--- src/rtl/prog_loader_if.sv ---
// ----------------------------------------------------------------------------
// prog_loader_if
//   Groups the two channels of the program loader:
//     - the byte stream from the host link (valid/ready, little-endian bytes,
//       in_last on the final byte of the image);
//     - the word write port shared by instruction and data memory.
//
//   Signals
//     in_valid   host -> loader   byte stream valid
//     in_data    host -> loader   byte stream data
//     in_last    host -> loader   qualifies the final byte of the image
//     in_ready   loader -> host   byte stream ready
//     mem_we     loader -> mem    one-cycle write strobe
//     mem_addr   loader -> mem    byte address of the word being written
//     mem_wdata  loader -> mem    word being written
//     mem_wstrb  loader -> mem    byte enables, bit i covers wdata[8i+7:8i]
//
//   Modports
//     master  host / memory side (drives the stream, observes the writes)
//     slave   loader side
// ----------------------------------------------------------------------------
interface prog_loader_if #(
    parameter int ADDR_W = 32
);
    logic              in_valid;
    logic [7:0]        in_data;
    logic              in_last;
    logic              in_ready;
    logic              mem_we;
    logic [ADDR_W-1:0] mem_addr;
    logic [31:0]       mem_wdata;
    logic [3:0]        mem_wstrb;

    modport master (
        output in_valid, in_data, in_last,
        input  in_ready, mem_we, mem_addr, mem_wdata, mem_wstrb
    );

    modport slave (
        input  in_valid, in_data, in_last,
        output in_ready, mem_we, mem_addr, mem_wdata, mem_wstrb
    );
endinterface

--- src/rtl/prog_loader.sv ---
// ----------------------------------------------------------------------------
// prog_loader
//   Streams a program image into the core's instruction and data memories.
//   Bytes arrive little-endian over a valid/ready channel, are assembled into
//   32-bit words, and each word is written to IM and DM in parallel through a
//   shared write port. The core is held in reset during the load and released
//   only after a complete image that fits in DEPTH_WORDS has been written.
//   An image larger than the memory is drained and reported with err; the
//   core then stays in reset until the next start.
//
//   Parameters
//     DEPTH_WORDS  memory capacity in 32-bit words
//     START_ADDR   byte address of the first word (must be 4-byte aligned)
//     ADDR_W       width of mem_addr and word_count
//
//   Ports
//     clk         clock
//     rst         asynchronous reset, active-low
//     start       one-cycle pulse; begins (or restarts) a load
//     bus         byte stream in + memory write port (slave modport)
//     core_rst    active-high reset to the core; 1 = core held in reset
//     done        image loaded, core released
//     err         overflow detected, core stays in reset
//     word_count  number of words written in the current load (saturating)
// ----------------------------------------------------------------------------
module prog_loader #(
    parameter int DEPTH_WORDS = 16384,
    parameter int START_ADDR  = 0,
    parameter int ADDR_W      = 32
) (
    input  logic              clk,
    input  logic              rst,
    input  logic              start,
    prog_loader_if.slave      bus,
    output logic              core_rst,
    output logic              done,
    output logic              err,
    output logic [ADDR_W-1:0] word_count
);

    typedef enum logic [2:0] {
        S_IDLE,
        S_LOAD,
        S_FLUSH,
        S_DONE,
        S_DRAIN,
        S_ERR
    } state_t;

    localparam logic [ADDR_W-1:0] DEPTH = ADDR_W'(DEPTH_WORDS);
    localparam logic [ADDR_W-1:0] BASE  = ADDR_W'(START_ADDR);

    state_t            state;
    state_t            state_nxt;

    logic [1:0]        idx;        // next lane to fill in the assembly register
    logic [31:0]       asm_word;   // partially assembled word, unfilled lanes zero
    logic [ADDR_W-1:0] taken;      // words handed to the write register so far

    logic              we_q;
    logic [ADDR_W-1:0] addr_q;
    logic [31:0]       wdata_q;
    logic [3:0]        wstrb_q;

    logic              ready;
    logic              accept;
    logic              restart;
    logic              take;
    logic              word_end;
    logic [31:0]       word_nxt;
    logic [3:0]        strb_nxt;

    assign ready  = (state == S_LOAD) || (state == S_DRAIN);
    assign accept = bus.in_valid && ready;

    // ------------------------------------------------------------------
    // Next-state and per-cycle control decode
    // ------------------------------------------------------------------
    always_comb begin
        // NOTE: every signal written here gets a default first, so no path
        // leaves one unassigned and no latch is inferred.
        state_nxt = state;
        restart   = 1'b0;
        take      = 1'b0;
        word_end  = 1'b0;
        word_nxt  = asm_word;
        word_nxt[{idx, 3'b000} +: 8] = bus.in_data;

        case (idx)
            2'd0:    strb_nxt = 4'b0001;
            2'd1:    strb_nxt = 4'b0011;
            2'd2:    strb_nxt = 4'b0111;
            default: strb_nxt = 4'b1111;
        endcase

        case (state)
            S_IDLE, S_DONE, S_ERR: begin
                if (start) begin
                    state_nxt = S_LOAD;
                    restart   = 1'b1;
                end
            end
            S_LOAD: begin
                if (accept) begin
                    // Overflow is judged on words already committed for
                    // writing (taken), not on word_count: word_count lags by
                    // the one-cycle write, and a byte right behind the last
                    // fitting word must still be caught.
                    if (idx == 2'd0 && taken == DEPTH) begin
                        state_nxt = bus.in_last ? S_ERR : S_DRAIN;
                    end else begin
                        take     = 1'b1;
                        word_end = (idx == 2'd3) || bus.in_last;
                        if (bus.in_last) state_nxt = S_FLUSH;
                    end
                end
            end
            S_FLUSH: state_nxt = S_DONE;
            S_DRAIN: begin
                if (accept && bus.in_last) state_nxt = S_ERR;
            end
            default: state_nxt = S_IDLE;
        endcase
    end

    // ------------------------------------------------------------------
    // State register
    // ------------------------------------------------------------------
    always_ff @(posedge clk or negedge rst) begin
        // NOTE: sequential state uses non-blocking assignments so every
        // register samples values from before this clock edge.
        if (!rst) state <= S_IDLE;
        else      state <= state_nxt;
    end

    // ------------------------------------------------------------------
    // Word assembly, write register and counters
    // ------------------------------------------------------------------
    always_ff @(posedge clk or negedge rst) begin
        if (!rst) begin
            idx        <= 2'd0;
            asm_word   <= 32'h0;
            taken      <= '0;
            we_q       <= 1'b0;
            addr_q     <= '0;
            wdata_q    <= 32'h0;
            wstrb_q    <= 4'h0;
            word_count <= '0;
        end else begin
            we_q <= 1'b0;
            if (we_q && word_count != DEPTH) word_count <= word_count + ADDR_W'(1);

            if (restart) begin
                idx        <= 2'd0;
                asm_word   <= 32'h0;
                taken      <= '0;
                word_count <= '0;
            end else if (take) begin
                if (word_end) begin
                    // Address, data and strobe only change on a write, so
                    // they hold their last values while mem_we is low.
                    we_q     <= 1'b1;
                    addr_q   <= BASE + {taken[ADDR_W-3:0], 2'b00};
                    wdata_q  <= word_nxt;
                    wstrb_q  <= strb_nxt;
                    asm_word <= 32'h0;
                    idx      <= 2'd0;
                    taken    <= taken + ADDR_W'(1);
                end else begin
                    asm_word <= word_nxt;
                    idx      <= idx + 2'd1;
                end
            end
        end
    end

    assign bus.in_ready  = ready;
    assign bus.mem_we    = we_q;
    assign bus.mem_addr  = addr_q;
    assign bus.mem_wdata = wdata_q;
    assign bus.mem_wstrb = wstrb_q;

    assign core_rst = (state != S_DONE);
    assign done     = (state == S_DONE);
    assign err      = (state == S_DRAIN) || (state == S_ERR);

endmodule

--- src/flat_wrapper.sv ---
// flat-port wrapper written by rule: the top's interface ports become plain ports
module prog_loader_flat 
#(
    parameter int DEPTH_WORDS = 16384,
    parameter int START_ADDR  = 0,
    parameter int ADDR_W      = 32
)
  (clk, rst, start, core_rst, done, err, word_count, bus_in_valid, bus_in_data, bus_in_last, bus_in_ready, bus_mem_we, bus_mem_addr, bus_mem_wdata, bus_mem_wstrb);
  prog_loader_if #(.ADDR_W(ADDR_W)) bus_i ();
  input  logic clk;
  input  logic rst;
  input  logic start;
  output logic core_rst;
  output logic done;
  output logic err;
  output logic [ADDR_W-1:0] word_count;
  input wire logic [$bits(bus_i.in_valid)-1:0] bus_in_valid;
  input wire logic [$bits(bus_i.in_data)-1:0] bus_in_data;
  input wire logic [$bits(bus_i.in_last)-1:0] bus_in_last;
  output wire logic [$bits(bus_i.in_ready)-1:0] bus_in_ready;
  output wire logic [$bits(bus_i.mem_we)-1:0] bus_mem_we;
  output wire logic [$bits(bus_i.mem_addr)-1:0] bus_mem_addr;
  output wire logic [$bits(bus_i.mem_wdata)-1:0] bus_mem_wdata;
  output wire logic [$bits(bus_i.mem_wstrb)-1:0] bus_mem_wstrb;
  assign bus_i.in_valid = bus_in_valid;
  assign bus_i.in_data = bus_in_data;
  assign bus_i.in_last = bus_in_last;
  assign bus_in_ready = bus_i.in_ready;
  assign bus_mem_we = bus_i.mem_we;
  assign bus_mem_addr = bus_i.mem_addr;
  assign bus_mem_wdata = bus_i.mem_wdata;
  assign bus_mem_wstrb = bus_i.mem_wstrb;
  prog_loader #(.DEPTH_WORDS(DEPTH_WORDS), .START_ADDR(START_ADDR), .ADDR_W(ADDR_W)) u_core (.clk(clk), .rst(rst), .start(start), .bus(bus_i), .core_rst(core_rst), .done(done), .err(err), .word_count(word_count));
endmodule
--- config.mk ---
export PLATFORM = ihp-sg13g2
export DESIGN_NAME = prog_loader_flat
export DESIGN_NICKNAME = d
export VERILOG_FILES = /design/src/rtl/prog_loader_if.sv /design/src/rtl/prog_loader.sv /design/src/flat_wrapper.sv
export SDC_FILE = /design/constraint.sdc
export NUM_CORES = 1
export LEC_CHECK = 0
export CAP_MARGIN = 5
export CORE_ASPECT_RATIO = 1.75
export CORE_MARGIN = 20
export CORE_UTILIZATION = 60
export CTS_BUF_LIST = sg13g2_buf_8
export DETAILED_ROUTE_END_ITERATION = 6
export DONT_BUFFER_PORTS = 1
export PLACE_DENSITY_LB_ADDON = 0.15
export SYNTH_ARGS = -nofsm -noshare
export SYNTH_HDL_FRONTEND = slang
export SYNTH_SLANG_ARGS = --single-unit
--- constraint.sdc ---
create_clock -name clk -period 1.9 [get_ports clk]
set_clock_uncertainty 0.15 [all_clocks]
set_input_delay 0.285 -clock clk [delete_from_list [all_inputs] [get_ports clk]]
set_output_delay 0.285 -clock clk [all_outputs]
set_load 0.02 [all_outputs]
-- Word-level counts from Yosys, hierarchy flattened
Cells that the tools add are included.
- add/subtract/negate cells: 4
- equal/unequal tests: 15
- shifts and indexed selects: 2
- mux-type cells: 31
- bitwise gates (word level): 1
- reductions and logical operators: 16
- operator list (cell ; count):
    $mux 32 ; 8
    $add 32x1->32 const B ; 2
    $bwmux 32 ; 1
    $eq 32x15->1 const B ; 1
    $ne 32x15->1 const B ; 1
    $shift 8x7->32 const A ; 1
    $shiftx 8x7->32 ; 1
    $mux 3 ; 5
    $mux 1 ; 12
    $pmux 3 s4 ; 1
    $pmux 4 s3 ; 1
    $neg 5->7 ; 1
    $eq 3x2->1 const B ; 2
    $eq 3x3->1 const B ; 2
    $mux 2 ; 3
    $reduce_bool 2->1 ; 3
    $eq 2x2->1 const B ; 2
    $logic_and 1x1->1 ; 4
    $ne 2x2->1 const B ; 2
    $reduce_and 4->1 ; 1
    $eq 3x1->1 const B ; 1
    $logic_not 3->1 ; 1
    $logic_or 1x1->1 ; 3
    $ne 3x2->1 const B ; 1
    other kinds (9) ; 9
- register bits after elaboration: 168
- input port bits: 13
- output and inout port bits: 105
- logic and storage cells: 78

-- Depth between registers and ports, before layout
Gate-level depths: netlist of run 1.
- word-level depth: 8
- mapped depth: 11
- mapped depth without buffers: 5

-- Worst setup path before layout of run 1
Ideal clock, no wire load.
- path type: register -> register
- from: reg u_core.idx[0]
- to: reg u_core.addr_q[10], in the netlist u_core.bus.mem_addr[10]
- library setup time: 0.119 ns
- data arrival time: 1.243 ns
- required time: 1.631 ns
- path slack: 0.389 ns
- stages on the path, launching flop included: 12
- path buffers: 6
- clock period less this slack: 1.511 ns
- cells stage by stage: dfrbpq_1 > buf_4 > nor2_2 > buf_4 > nand4_1 > or3_1 > buf_4 > and2_1 > buf_2 > buf_8 > buf_8 > mux2_1
- cells in the longest elaborated chain, start to end: 6
- elaborated cells on any way between the ends: 11
- those cells by class: eq/ne: 1; mux: 6; reduce/logical: 4
- RTL lines (element ; line ; RTL):
    start: declaration ; prog_loader.sv:56 ; logic [1:0] idx;
    start signal: assignment ; prog_loader.sv:171 ; idx <= idx + 2'd1;
    $eq 2x2->1 or $logic_not 2->1 (tied branches) ; prog_loader.sv:113, prog_loader.sv:109 ;
    $logic_or 1x1->1 or $logic_and 1x1->1 (tied branches) ; prog_loader.sv:113, prog_loader.sv:109 ;
    $mux 1 ; prog_loader.sv:109 ; if (idx == 2'd0 && taken == DEPTH) begin
    $mux 1 ; prog_loader.sv:104 ; if (accept) begin
    $mux 1 ; prog_loader.sv:96 ; case (state)
    $reduce_and 3->1 (no line) (*) ; -- ;
    end signal: assignment ; prog_loader.sv:163 ; addr_q <= BASE + {taken[ADDR_W-3:0], 2'b00};
    end: declaration ; prog_loader.sv:61 ; logic [ADDR_W-1:0] addr_q;
Mark *: on every way between the ends. The rest lies on a longest branch, timed or not.
A chain may end at the register's enable or synchronous reset.

-- Final worst setup path of run 1
- from: reg u_core.taken[0]
- to: reg u_core.taken[10]
- cells in the longest elaborated chain, start to end: 7
- elaborated cells on any way between the ends: 15
- those cells by class: add/sub: 1; eq/ne: 1; mux: 9; reduce/logical: 4
- RTL lines (element ; line ; RTL):
    start: declaration ; prog_loader.sv:58 ; logic [ADDR_W-1:0] taken;
    start signal: assignment ; prog_loader.sv:168 ; taken <= taken + ADDR_W'(1);
    parallel branches: the longest is 7 deep, another holds $add 32x1->32 ; -- ;
Several ways; the timed one is not identified. The select of a mux whose other input is x is not followed.

==> impl_metrics.yaml, run 1 <==
run_status:
  outcome: "finished, violations left"
  violations: "negative hold slack, max-fanout violations"
finish:
  fin_nets: 825
  syn_to_final_growth_pct: 8.63
  final_common_cell: "dfrbpq_1"
  drive_gt1_frac: 0.0770
  final_cell_mix: "dfrbpq_1 (168), mux2_1 (97), buf_1 (62)"
  stdcell_area_sq_um: 15900
  n_antenna_cell: 0
  num-fill-cells: 1060
die:
  taps: 0
  fp.coreArea_sq_um: 23600
  start_util: 0.622
  dieArea_sq_um: 39000
  die_width_um: 158
  rows: 53
  io-pin-count: 118
  fp.dieH_um: 247
detailed_routing:
  ant_nets: 0
  drt_iter0_drc: 389
  drtPass1Iterations: 5
  routed_wl_mm: 27.1
  wl_per_cell_um: 33.1
  dr_total_vias: 5708
  viasPerCell: 6.98
  drc: 0
yosys:
  synth_comb_area_leader: "simple AND/OR/NAND/NOR gates"
  synth-xor-area-share: 0.0446
  syn_area_per_cell_sq_um: 19.7
  ys_seq_area_frac: 0.562
  synth.distinct_cells: 32
  synth_seq_cells: 168
  ys_warn_count: 1
  syn_area_sq_um: 14600
  syn-instance-count: 744
  synth-simple-area-share: 0.173
  synthMuxAreaShare: 0.120
  synth_compound_area_frac: 0.0505
place:
  hpwl_mm: 18.8
  dpl_cell_area_sq_um: 14500
  io_buffer_count: 0
  routabilityCongestion: 0.505
sta:
  period_share: 0.944
  rsz0062_at_grt: "no"
  fin_tns_setup_ns: 0
  timing.final.max_slew_violations: 0
  slew-limit-headroom: 0.859
  tightest_slew_ns: 0.353
  drv_fanout: 1
  holdWs_ns: -0.0435
  fmax_mhz: 558
  setup_viol: 0
  finalHoldViolations: 6
  finalCriticalPeriod_ns: 1.79
power_and_ir_drop:
  ir_worst_vdd_mv: 6.89
  clkPwrFrac: 0.306
  p_per_area_nw_per_um2: 604
  p_leak_nw: 580
  pwr-share-comb: 0.098
  switching_share: 0.195
  sequentialPowerShare: 0.596
  internal_power_w: 0.00773
  switchingPower_w: 0.00187
global_routing:
  first_global_vias: 5788
  track_usage: 0.0938
  antenna_found_initial: 0
  grt_pass1_wl_mm: 42.0
  grt_max_degree: 169
  grt_overflow: 0
clock_network:
  clkLatencyLatePin_ns: 0.30
  path_clk_slew_ns: 0.03
  cts_made_buffers: 49
  cts_resized: 0
  cts_root_buf: "buf_8"
  clockBufferDepth: 3
  cts_sinks: 168
  htree_levels: 5
  cts_tree: "built"
job:
  cap_violations: 0
setup_path:
  critPathArrivalTime_ns: 1.82
  worstSetupPathType: "reg2reg"
  end_kind: "register"
  cp-start-kind: "register"
  cp.required_ns: 1.92
  worst-path-max-fanout: 8
  critical_path.max_stage_delay_ns: 0.26
  critical-path-top-delay-family: "simple AND/OR/NAND/NOR gates"
  r2r_slack_ns: 0.11
  crit_buf_inv: 2
  cp_slowest_cell: "nor4_1"
  crit_chain: "nor4_1, nand4_1, nor3_1, buf_2, buf_1, or3_1, a21oi_1"
worst_hold_path:
  hold_path_class: "in2async"
[repair_timing]
action                    CTS  global route
setup buffers               0             0
hold endpoints to repair   25             2
hold buffers                9             2
[worst register-to-register path: cells and delay by family, from the launching register on]
family / cells / stage delay, ns
AND/OR/NAND/NOR: 4 / 0.83
buffers and inverters: 2 / 0.38
flip-flops: 1 / 0.24
AO/OA/AOI/OAI: 1 / 0.07
[per-stage QoR]
| step | power, W | instances | util | worst slack (ns) |
|---|---|---|---|---|
| global route | 0.00991 | 818 | 0.675 | 0.00165 |
| global placement | 0.00666 | 750 | 0.617 | 0.176 |
| CTS | 0.00963 | 816 | 0.674 | 0.112 |
| floorplan | 0.00648 | 745 | - | 0.389 |
| finish | 0.00960 | 818 | 0.675 | 0.107 |
| detailed placement | 0.00669 | 750 | 0.617 | 0.164 |
[routing by layer]
layer | routed length [um] | vias to the layer above | track usage
Metal1 | - | 2858 | -
Metal2 | 15100 | 2718 | 0.247
Metal3 | 11300 | 128 | 0.136
Metal4 | 745 | 4 | 0.00192
Metal5 | 6 | - | 0
[synthesized netlist by cell type, drive strengths merged]
library cell | number | area (sq um)
nor4 | 20 | 250
xnor2 | 12 | 174
nand2b | 2 | 18.1
xor2 | 33 | 479
o21ai | 50 | 454
or2 | 1 | 9.07
dfrbpq | 168 | 8230
inv | 18 | 98.0
tielo | 1 | 7.26
buf | 62 | 628
nand3 | 44 | 399
a221oi | 1 | 14.5
nand2 | 57 | 414
a22oi | 1 | 10.8
or3 | 19 | 241
and4 | 4 | 58.1
a21oi | 24 | 223
nand4 | 29 | 316
nor2 | 61 | 446
nor2b | 2 | 18.1
nor3 | 13 | 147
and2 | 18 | 163
mux2 | 97 | 1760
and3 | 4 | 50.8
a21o | 3 | 38.1
[layout make-up]
class                   count  area [sq um]  share of cell area
inverters                  18          98.0             0.00616
repair buffers             78           686              0.0431
multi-input cells         495          5680               0.357
clock inverters             8          43.5             0.00274
clock buffers              49          1160              0.0726
flip-flops and latches    168          8230               0.517
tie cells                   2          14.5            0.000912
[flip-flops by register name, indices dropped and copies added (netlist names)]
register and cells:
u_core.taken 32, u_core.idx 2, u_core.word_count 32, u_core.state 3
u_core.bus.mem_wstrb 4, u_core.asm_word 32, u_core.bus.mem_wdata 32, u_core.bus.mem_addr 30
u_core.bus.mem_we 1
[power groups by stage]
stage	clock, W	sequential [W]	combinational (W)
floorplan	0	0.00567	0.000804
global placement	0	0.00577	0.000894
detailed placement	0	0.00578	0.000913
CTS	0.00295	0.00574	0.000939
global route	0.00311	0.00577	0.00103
finish	0.00293	0.00572	0.000945
[logic make-up after synthesis]
logic type	after synthesis
buffers and inverters	80
XOR/XNOR	45
flip-flops	168
other	1
AO/OA/AOI/OAI	79
multiplexers	97
AND/OR/NAND/NOR	274
[final timing paths]
| path | from | to | cells after the start |
|---|---|---|---|
| worst max-delay path | u_core.taken[0] | u_core.taken[10] | 7 |
| worst min-delay path | rst | u_core.bus.mem_addr[22] | 0 |
| worst max register to register | u_core.taken[0] | u_core.taken[10] | 7 |
| worst min register to register | u_core.asm_word[27] | u_core.asm_word[27] | 1 |
| max in group asynchronous | rst | u_core.taken[22] | 1 |
| min in group clk | bus_in_last | u_core.bus.mem_wstrb[1] | 2 |
Power figures use the tool's default switching activity.
==> run 2, diff against run 1 <==
--- a/config.mk
+++ b/config.mk
@@ -5,6 +5,7 @@
 export SDC_FILE = /design/constraint.sdc
 export NUM_CORES = 1
 export LEC_CHECK = 0
+export ABC_AREA = 1
 export CAP_MARGIN = 5
 export CORE_ASPECT_RATIO = 1.75
 export CORE_MARGIN = 20
==> impl_metrics.yaml, run 2 <==
run_status:
  outcome: "finished, violations left"
  violations: "negative hold slack, max-fanout violations, negative setup slack"
setup_path:
  cp-start-kind: "register"
  end_kind: "register"
  cp.required_ns: 1.91
  critPathArrivalTime_ns: 2.43
  worstSetupPathType: "reg2reg"
  worst-path-max-fanout: 2
power_and_ir_drop:
  p_per_area_nw_per_um2: 665
  p_leak_nw: 455
  ir_worst_vdd_mv: 18.3
  p_total_w: 0.0115
yosys:
  ys.flop_type: "dfrbpq_1"
  synth_top_area_cell: "dfrbpq_1"
  synthMuxAreaShare: 0.0507
  ys_warn_count: 1
  synth_seq_cells: 168
  synth.distinct_cells: 29
  syn_area_sq_um: 14000
  syn-instance-count: 834
  synth_top_area_frac: 0.589
  synthTopCellsByArea: "dfrbpq_1 (59%), o21ai_1 (6.5%), nand2_1 (5.4%)"
  ys_seq_area_frac: 0.589
  syn_area_per_cell_sq_um: 16.7
  synth_comb_area_leader: "simple AND/OR/NAND/NOR gates"
  synth-xor-area-share: 0
  synth-simple-area-share: 0.218
  synth.most_common_cell: "dfrbpq_1"
  synth_compound_area_frac: 0.0765
  ys_top_cells_by_count: "dfrbpq_1 (168), inv_1 (108), nand2_1 (103)"
die:
  taps: 0
  die_width_um: 155
  start_util: 0.619
  fp.coreArea_sq_um: 22500
  dieArea_sq_um: 37600
  io-pin-count: 118
  fp.dieH_um: 242
  rows: 52
finish:
  num-fill-cells: 875
  n_antenna_cell: 0
  drive_gt1_frac: 0.171
  final_cell_mix: "buf_1 (205), dfrbpq_1 (163), inv_1 (108)"
  syn_to_final_growth_pct: 24.3
  fin_nets: 1113
  utilization: 0.770
  final-instance-count-excl-fill: 1108
  final_common_cell: "buf_1"
sta:
  tightest_slew_ns: 0.271
  setup_viol: 22
  slew-limit-headroom: 0.892
  finalHoldViolations: 12
  finalCriticalPeriod_ns: 2.42
  drv_fanout: 1
  period_share: 1.27
  fin_ws_ns: -0.517
  timing.final.max_slew_violations: 0
  holdWs_ns: -0.0450
  fmax_mhz: 414
  rsz0062_at_grt: "yes"
place:
  hpwl_mm: 20.8
  dp_cells: 979
  io_buffer_count: 0
  routabilityCongestion: 0.536
detailed_routing:
  ant_nets: 0
  topRoutingLayerUsed: "Metal4"
  wl_metal2_mm: 16.7
  route.metal3.wl_mm: 11.0
  drt_iter0_drc: 466
  routed_wl_mm: 30.2
  viasPerCell: 6.30
  wl_metal4_mm: 2.51
  wl_per_cell_um: 27.2
  drc: 0
  drtPass1Iterations: 4
  dr_total_vias: 6977
clock_network:
  clkLatencyLatePin_ns: 0.30
  cts_made_buffers: 49
  htree_levels: 5
  cts_root_buf: "buf_8"
  path_clk_slew_ns: 0.03
  cts_sinks: 168
  cts_tree: "built"
  clockBufferDepth: 3
worst_hold_path:
  hold_path_class: "in2async"
global_routing:
  grt_overflow: 0
  track_usage: 0.105
  antenna_found_initial: 0
  grt_pass1_wl_mm: 45.2
  grt_max_degree: 164
  first_global_vias: 6572
job:
  cap_violations: 0
## run 2: cell count changes in the layout (fill, tap and decap cells not counted), moves of 33 or more
cell,delta
buf_1,+143
inv_1,+82
mux2_1,-58
o21ai_1,+50
nand2_1,+35
nor3_1,+34
xor2_1,-33
## run 2: logic make-up after synthesis
| kind of cell | Yosys count |
|---|---|
| simple gates | 360 |
| compound gates | 116 |
| mux | 39 |
| other cells | 1 |
| buf+inv | 150 |
| flops | 168 |
## run 2: where the power goes
group | total (W) | internal [W] | switching, W
logic | 0.00220 | 0.000865 | 0.00134
clock network | 0.00295 | 0.00190 | 0.00104
registers | 0.00639 | 0.00586 | 0.000531
total | 0.0115 | 0.00863 | 0.00291
## run 2: worst paths after layout
kind | start | to | slack [ns] | depth (start not counted)
worst min-delay path | rst | u_core.word_count[20] | -0.05 | 0
max in group asynchronous | rst | u_core.word_count[17] | 1.13 | 1
worst max register to register | u_core.taken[0] | u_core.taken[3] | -0.52 | 26
worst max-delay path | u_core.taken[0] | u_core.taken[3] | -0.52 | 26
min in group clk | bus_in_data[0] | u_core.asm_word[0] | 0.06 | 4
worst min register to register | u_core.asm_word[12] | u_core.asm_word[12] | 0.15 | 2
## run 2: layout make-up
cell class	count	area (sq um)	share of cell area
repair buffers	252	2150	0.124
tie cells	2	14.5	0.000836
clock buffers	49	1160	0.0666
clock inverters	10	54.4	0.00313
flip-flops and latches	168	8240	0.475
multi-input cells	515	5100	0.294
inverters	112	650	0.0374
## run 2: per-stage QoR
step	setup TNS (ns)	hold slack [ns]	instance area (sq um)	setup WS, ns
2_1_floorplan	-3.35	0.124	14000	-0.406
3_3_place_gp	-2.50	0.139	15100	-0.249
3_5_place_dp	-4.56	0.142	15100	-0.417
4_1_cts	-4.91	0.0393	16900	-0.350
5_1_grt	-11.75	0.00642	17400	-0.695
6_report	-7.01	-0.0450	17400	-0.517
## run 2: critical path: stages (launching register included)
cell	delay, ns
dfrbpq_2	0.19
nand2_2	0.07
buf_1	0.08
buf_1	0.07
buf_1	0.08
buf_1	0.08
buf_1	0.07
buf_1	0.06
buf_1	0.07
buf_1	0.07
buf_1	0.08
buf_1	0.08
buf_1	0.08
buf_2	0.09
buf_8	0.07
buf_8	0.07
buf_8	0.07
buf_8	0.07
buf_8	0.07
buf_8	0.07
buf_8	0.07
buf_1	0.06
buf_1	0.06
buf_2	0.08
nor3_2	0.10
nor2_2	0.07
nor3_2	0.11
## run 2: routing by layer
metal / GRT usage / vias to the layer above
Metal2: 0.295 / 3217
Metal1: - / 3424
Metal4: 0.0133 / 0
Metal5: 0 / -
Metal3: 0.135 / 336
## run 2: repair_timing
action	CTS	global route
hold buffers	3	0
setup buffers	63	33
gates cloned	0	0
pin swaps	15	23
endpoints found under the setup margin	21	100
gates resized for setup	27	76
endpoints found under the hold margin	8	0
==> run 3, diff against run 2 <==
--- a/config.mk
+++ b/config.mk
@@ -10,7 +10,7 @@
 export CORE_ASPECT_RATIO = 1.75
 export CORE_MARGIN = 20
 export CORE_UTILIZATION = 60
-export CTS_BUF_LIST = sg13g2_buf_8
+export CTS_BUF_LIST = sg13g2_buf_2 sg13g2_buf_4 sg13g2_buf_8
 export DETAILED_ROUTE_END_ITERATION = 6
 export DONT_BUFFER_PORTS = 1
 export PLACE_DENSITY_LB_ADDON = 0.15
==> impl_metrics.yaml, run 3 (synthesis results as in run 2) <==
sta:
  fin_tns_setup_ns: -7.27
  period_share: 1.27
  finalHoldViolations: 20
  fmax_mhz: 415
  tightest_slew_ns: 0.271
  finalCriticalPeriod_ns: 2.41
  drv_fanout: 1
  slew-limit-headroom: 0.892
  timing.final.max_slew_violations: 0
  setup_viol: 23
  rsz0062_at_grt: "yes"
  fin_ws_ns: -0.510
  holdWs_ns: -0.0458
run_status:
  violations: "negative hold slack, max-fanout violations, negative setup slack"
  outcome: "finished, violations left"
global_routing:
  track_usage: 0.105
  grt_overflow: 0
  grt_pass1_wl_mm: 45.2
  first_global_vias: 6559
  grt_max_degree: 164
  antenna_found_initial: 0
setup_path:
  critPathArrivalTime_ns: 2.43
  r2r_slack_ns: -0.51
  worstSetupPathType: "reg2reg"
  r2r-end: "u_core.taken[3]"
  worst-path-max-fanout: 2
  cp-start-kind: "register"
  endpoint: "u_core.taken[3]"
  r2r_cells: 26
  r2r-start: "u_core.taken[0]"
  cp.required_ns: 1.92
  end_kind: "register"
  startpoint: "u_core.taken[0]"
detailed_routing:
  wl_metal2_mm: 16.7
  routed_wl_mm: 30.2
  drt_iter0_drc: 429
  drc: 0
  viasPerCell: 6.27
  route.metal3.wl_mm: 11.0
  topRoutingLayerUsed: "Metal5"
  ant_nets: 0
  wl_metal4_mm: 2.48
  drtPass1Iterations: 4
  wl_per_cell_um: 27.2
  dr_total_vias: 6952
clock_network:
  cts_sinks: 168
  clockBufferDepth: 3
  cts_root_buf: "buf_8"
  path_clk_slew_ns: 0.03
  cts_made_buffers: 49
  htree_levels: 5
  clkLatencyLatePin_ns: 0.30
  cts_tree: "built"
power_and_ir_drop:
  p_leak_nw: 454
  p_per_area_nw_per_um2: 665
  ir_worst_vdd_mv: 18.1
  p_total_w: 0.0116
finish:
  fin_nets: 1113
  multi_input_comb_area_sq_um: 5100
  num-fill-cells: 873
  drive_gt1_frac: 0.173
  stdcell_area_sq_um: 17400
  syn_to_final_growth_pct: 24.4
  final_cell_mix: "buf_1 (205), dfrbpq_1 (163), inv_1 (106)"
  utilization: 0.770
  n_antenna_cell: 0
  final_common_cell: "buf_1"
  final-seq-area_sq_um: 8240
job:
  cap_violations: 0
place:
  routabilityCongestion: 0.536
  dpl_cell_area_sq_um: 15100
  hpwl_mm: 20.8
  io_buffer_count: 0
  post-place-ws_ns: -0.417
die:
  fp.dieH_um: 242
  start_util: 0.619
  taps: 0
  die_width_um: 155
  io-pin-count: 118
  rows: 52
  fp.coreArea_sq_um: 22500
  dieArea_sq_um: 37600
worst_hold_path:
  hold_path_class: "in2async"
run 3: cell count changes in the layout (fill, tap and decap cells not counted):
cell   previous run  this run
inv_1           108       106
buf_2            28        30
run 3: metrics by stage:
step	hold WS, ns	cells
after global placement	0.139	979
after floorplan	0.124	835
after global routing	0.00642	1108
after CTS	0.0393	1102
final	-0.0458	1108
after detailed placement	0.142	979
run 3: final cells by class:
| cell class | count | area share |
|---|---|---|
| sequential | 168 | 0.474 |
| multi-input combinational | 515 | 0.294 |
| timing repair buffer | 252 | 0.124 |
| clock buffer | 51 | 0.0676 |
| inverter | 112 | 0.0374 |
| clock inverter | 8 | 0.00251 |
| tie | 2 | 0.000836 |
run 3: how the worst min path moves through the flow:
stage / start / endpoint / slack [ns]
detailed placement: u_core.asm_word[12] / u_core.asm_word[12] / 0.14
global route: rst / u_core.word_count[20] / 0.006
global placement: u_core.asm_word[24] / u_core.asm_word[24] / 0.14
CTS: rst / u_core.word_count[18] / 0.04
finish: rst / u_core.word_count[20] / -0.05
floorplan: u_core.taken[2] / u_core.taken[2] / 0.12
run 3: timing repair:
action                     in CTS  in global routing
setup buffers                  63                 33
hold buffers                    3                  0
hold endpoints to repair        8                  0
setup endpoints to repair      21                100
pin swaps                      15                 23
resized for setup              27                 76
run 3: worst max-delay path, stage by stage, from the launching register on:
cell      delay (ns)
dfrbpq_2        0.19
nand2_2         0.07
buf_1           0.08
buf_1           0.07
buf_1           0.08
buf_1           0.08
buf_1           0.07
buf_1           0.06
buf_1           0.07
buf_1           0.08
buf_1           0.08
buf_1           0.08
buf_1           0.08
buf_2           0.09
buf_8           0.07
buf_8           0.07
buf_8           0.07
buf_8           0.07
buf_8           0.07
buf_8           0.07
buf_8           0.07
buf_1           0.06
buf_1           0.06
buf_2           0.08
nor3_2          0.10
nor2_2          0.07
nor3_2          0.10
run 3: metal layers:
layer | global-route usage | vias to the layer above
Metal5 | 0 | -
Metal4 | 0.0133 | 2
Metal3 | 0.134 | 332
Metal2 | 0.295 | 3197
Metal1 | - | 3421
run 3: power by group:
part | switching (W) | internal [W]
clock network | 0.00104 | 0.00192
logic | 0.00133 | 0.000865
registers | 0.000531 | 0.00586
total | 0.00291 | 0.00864
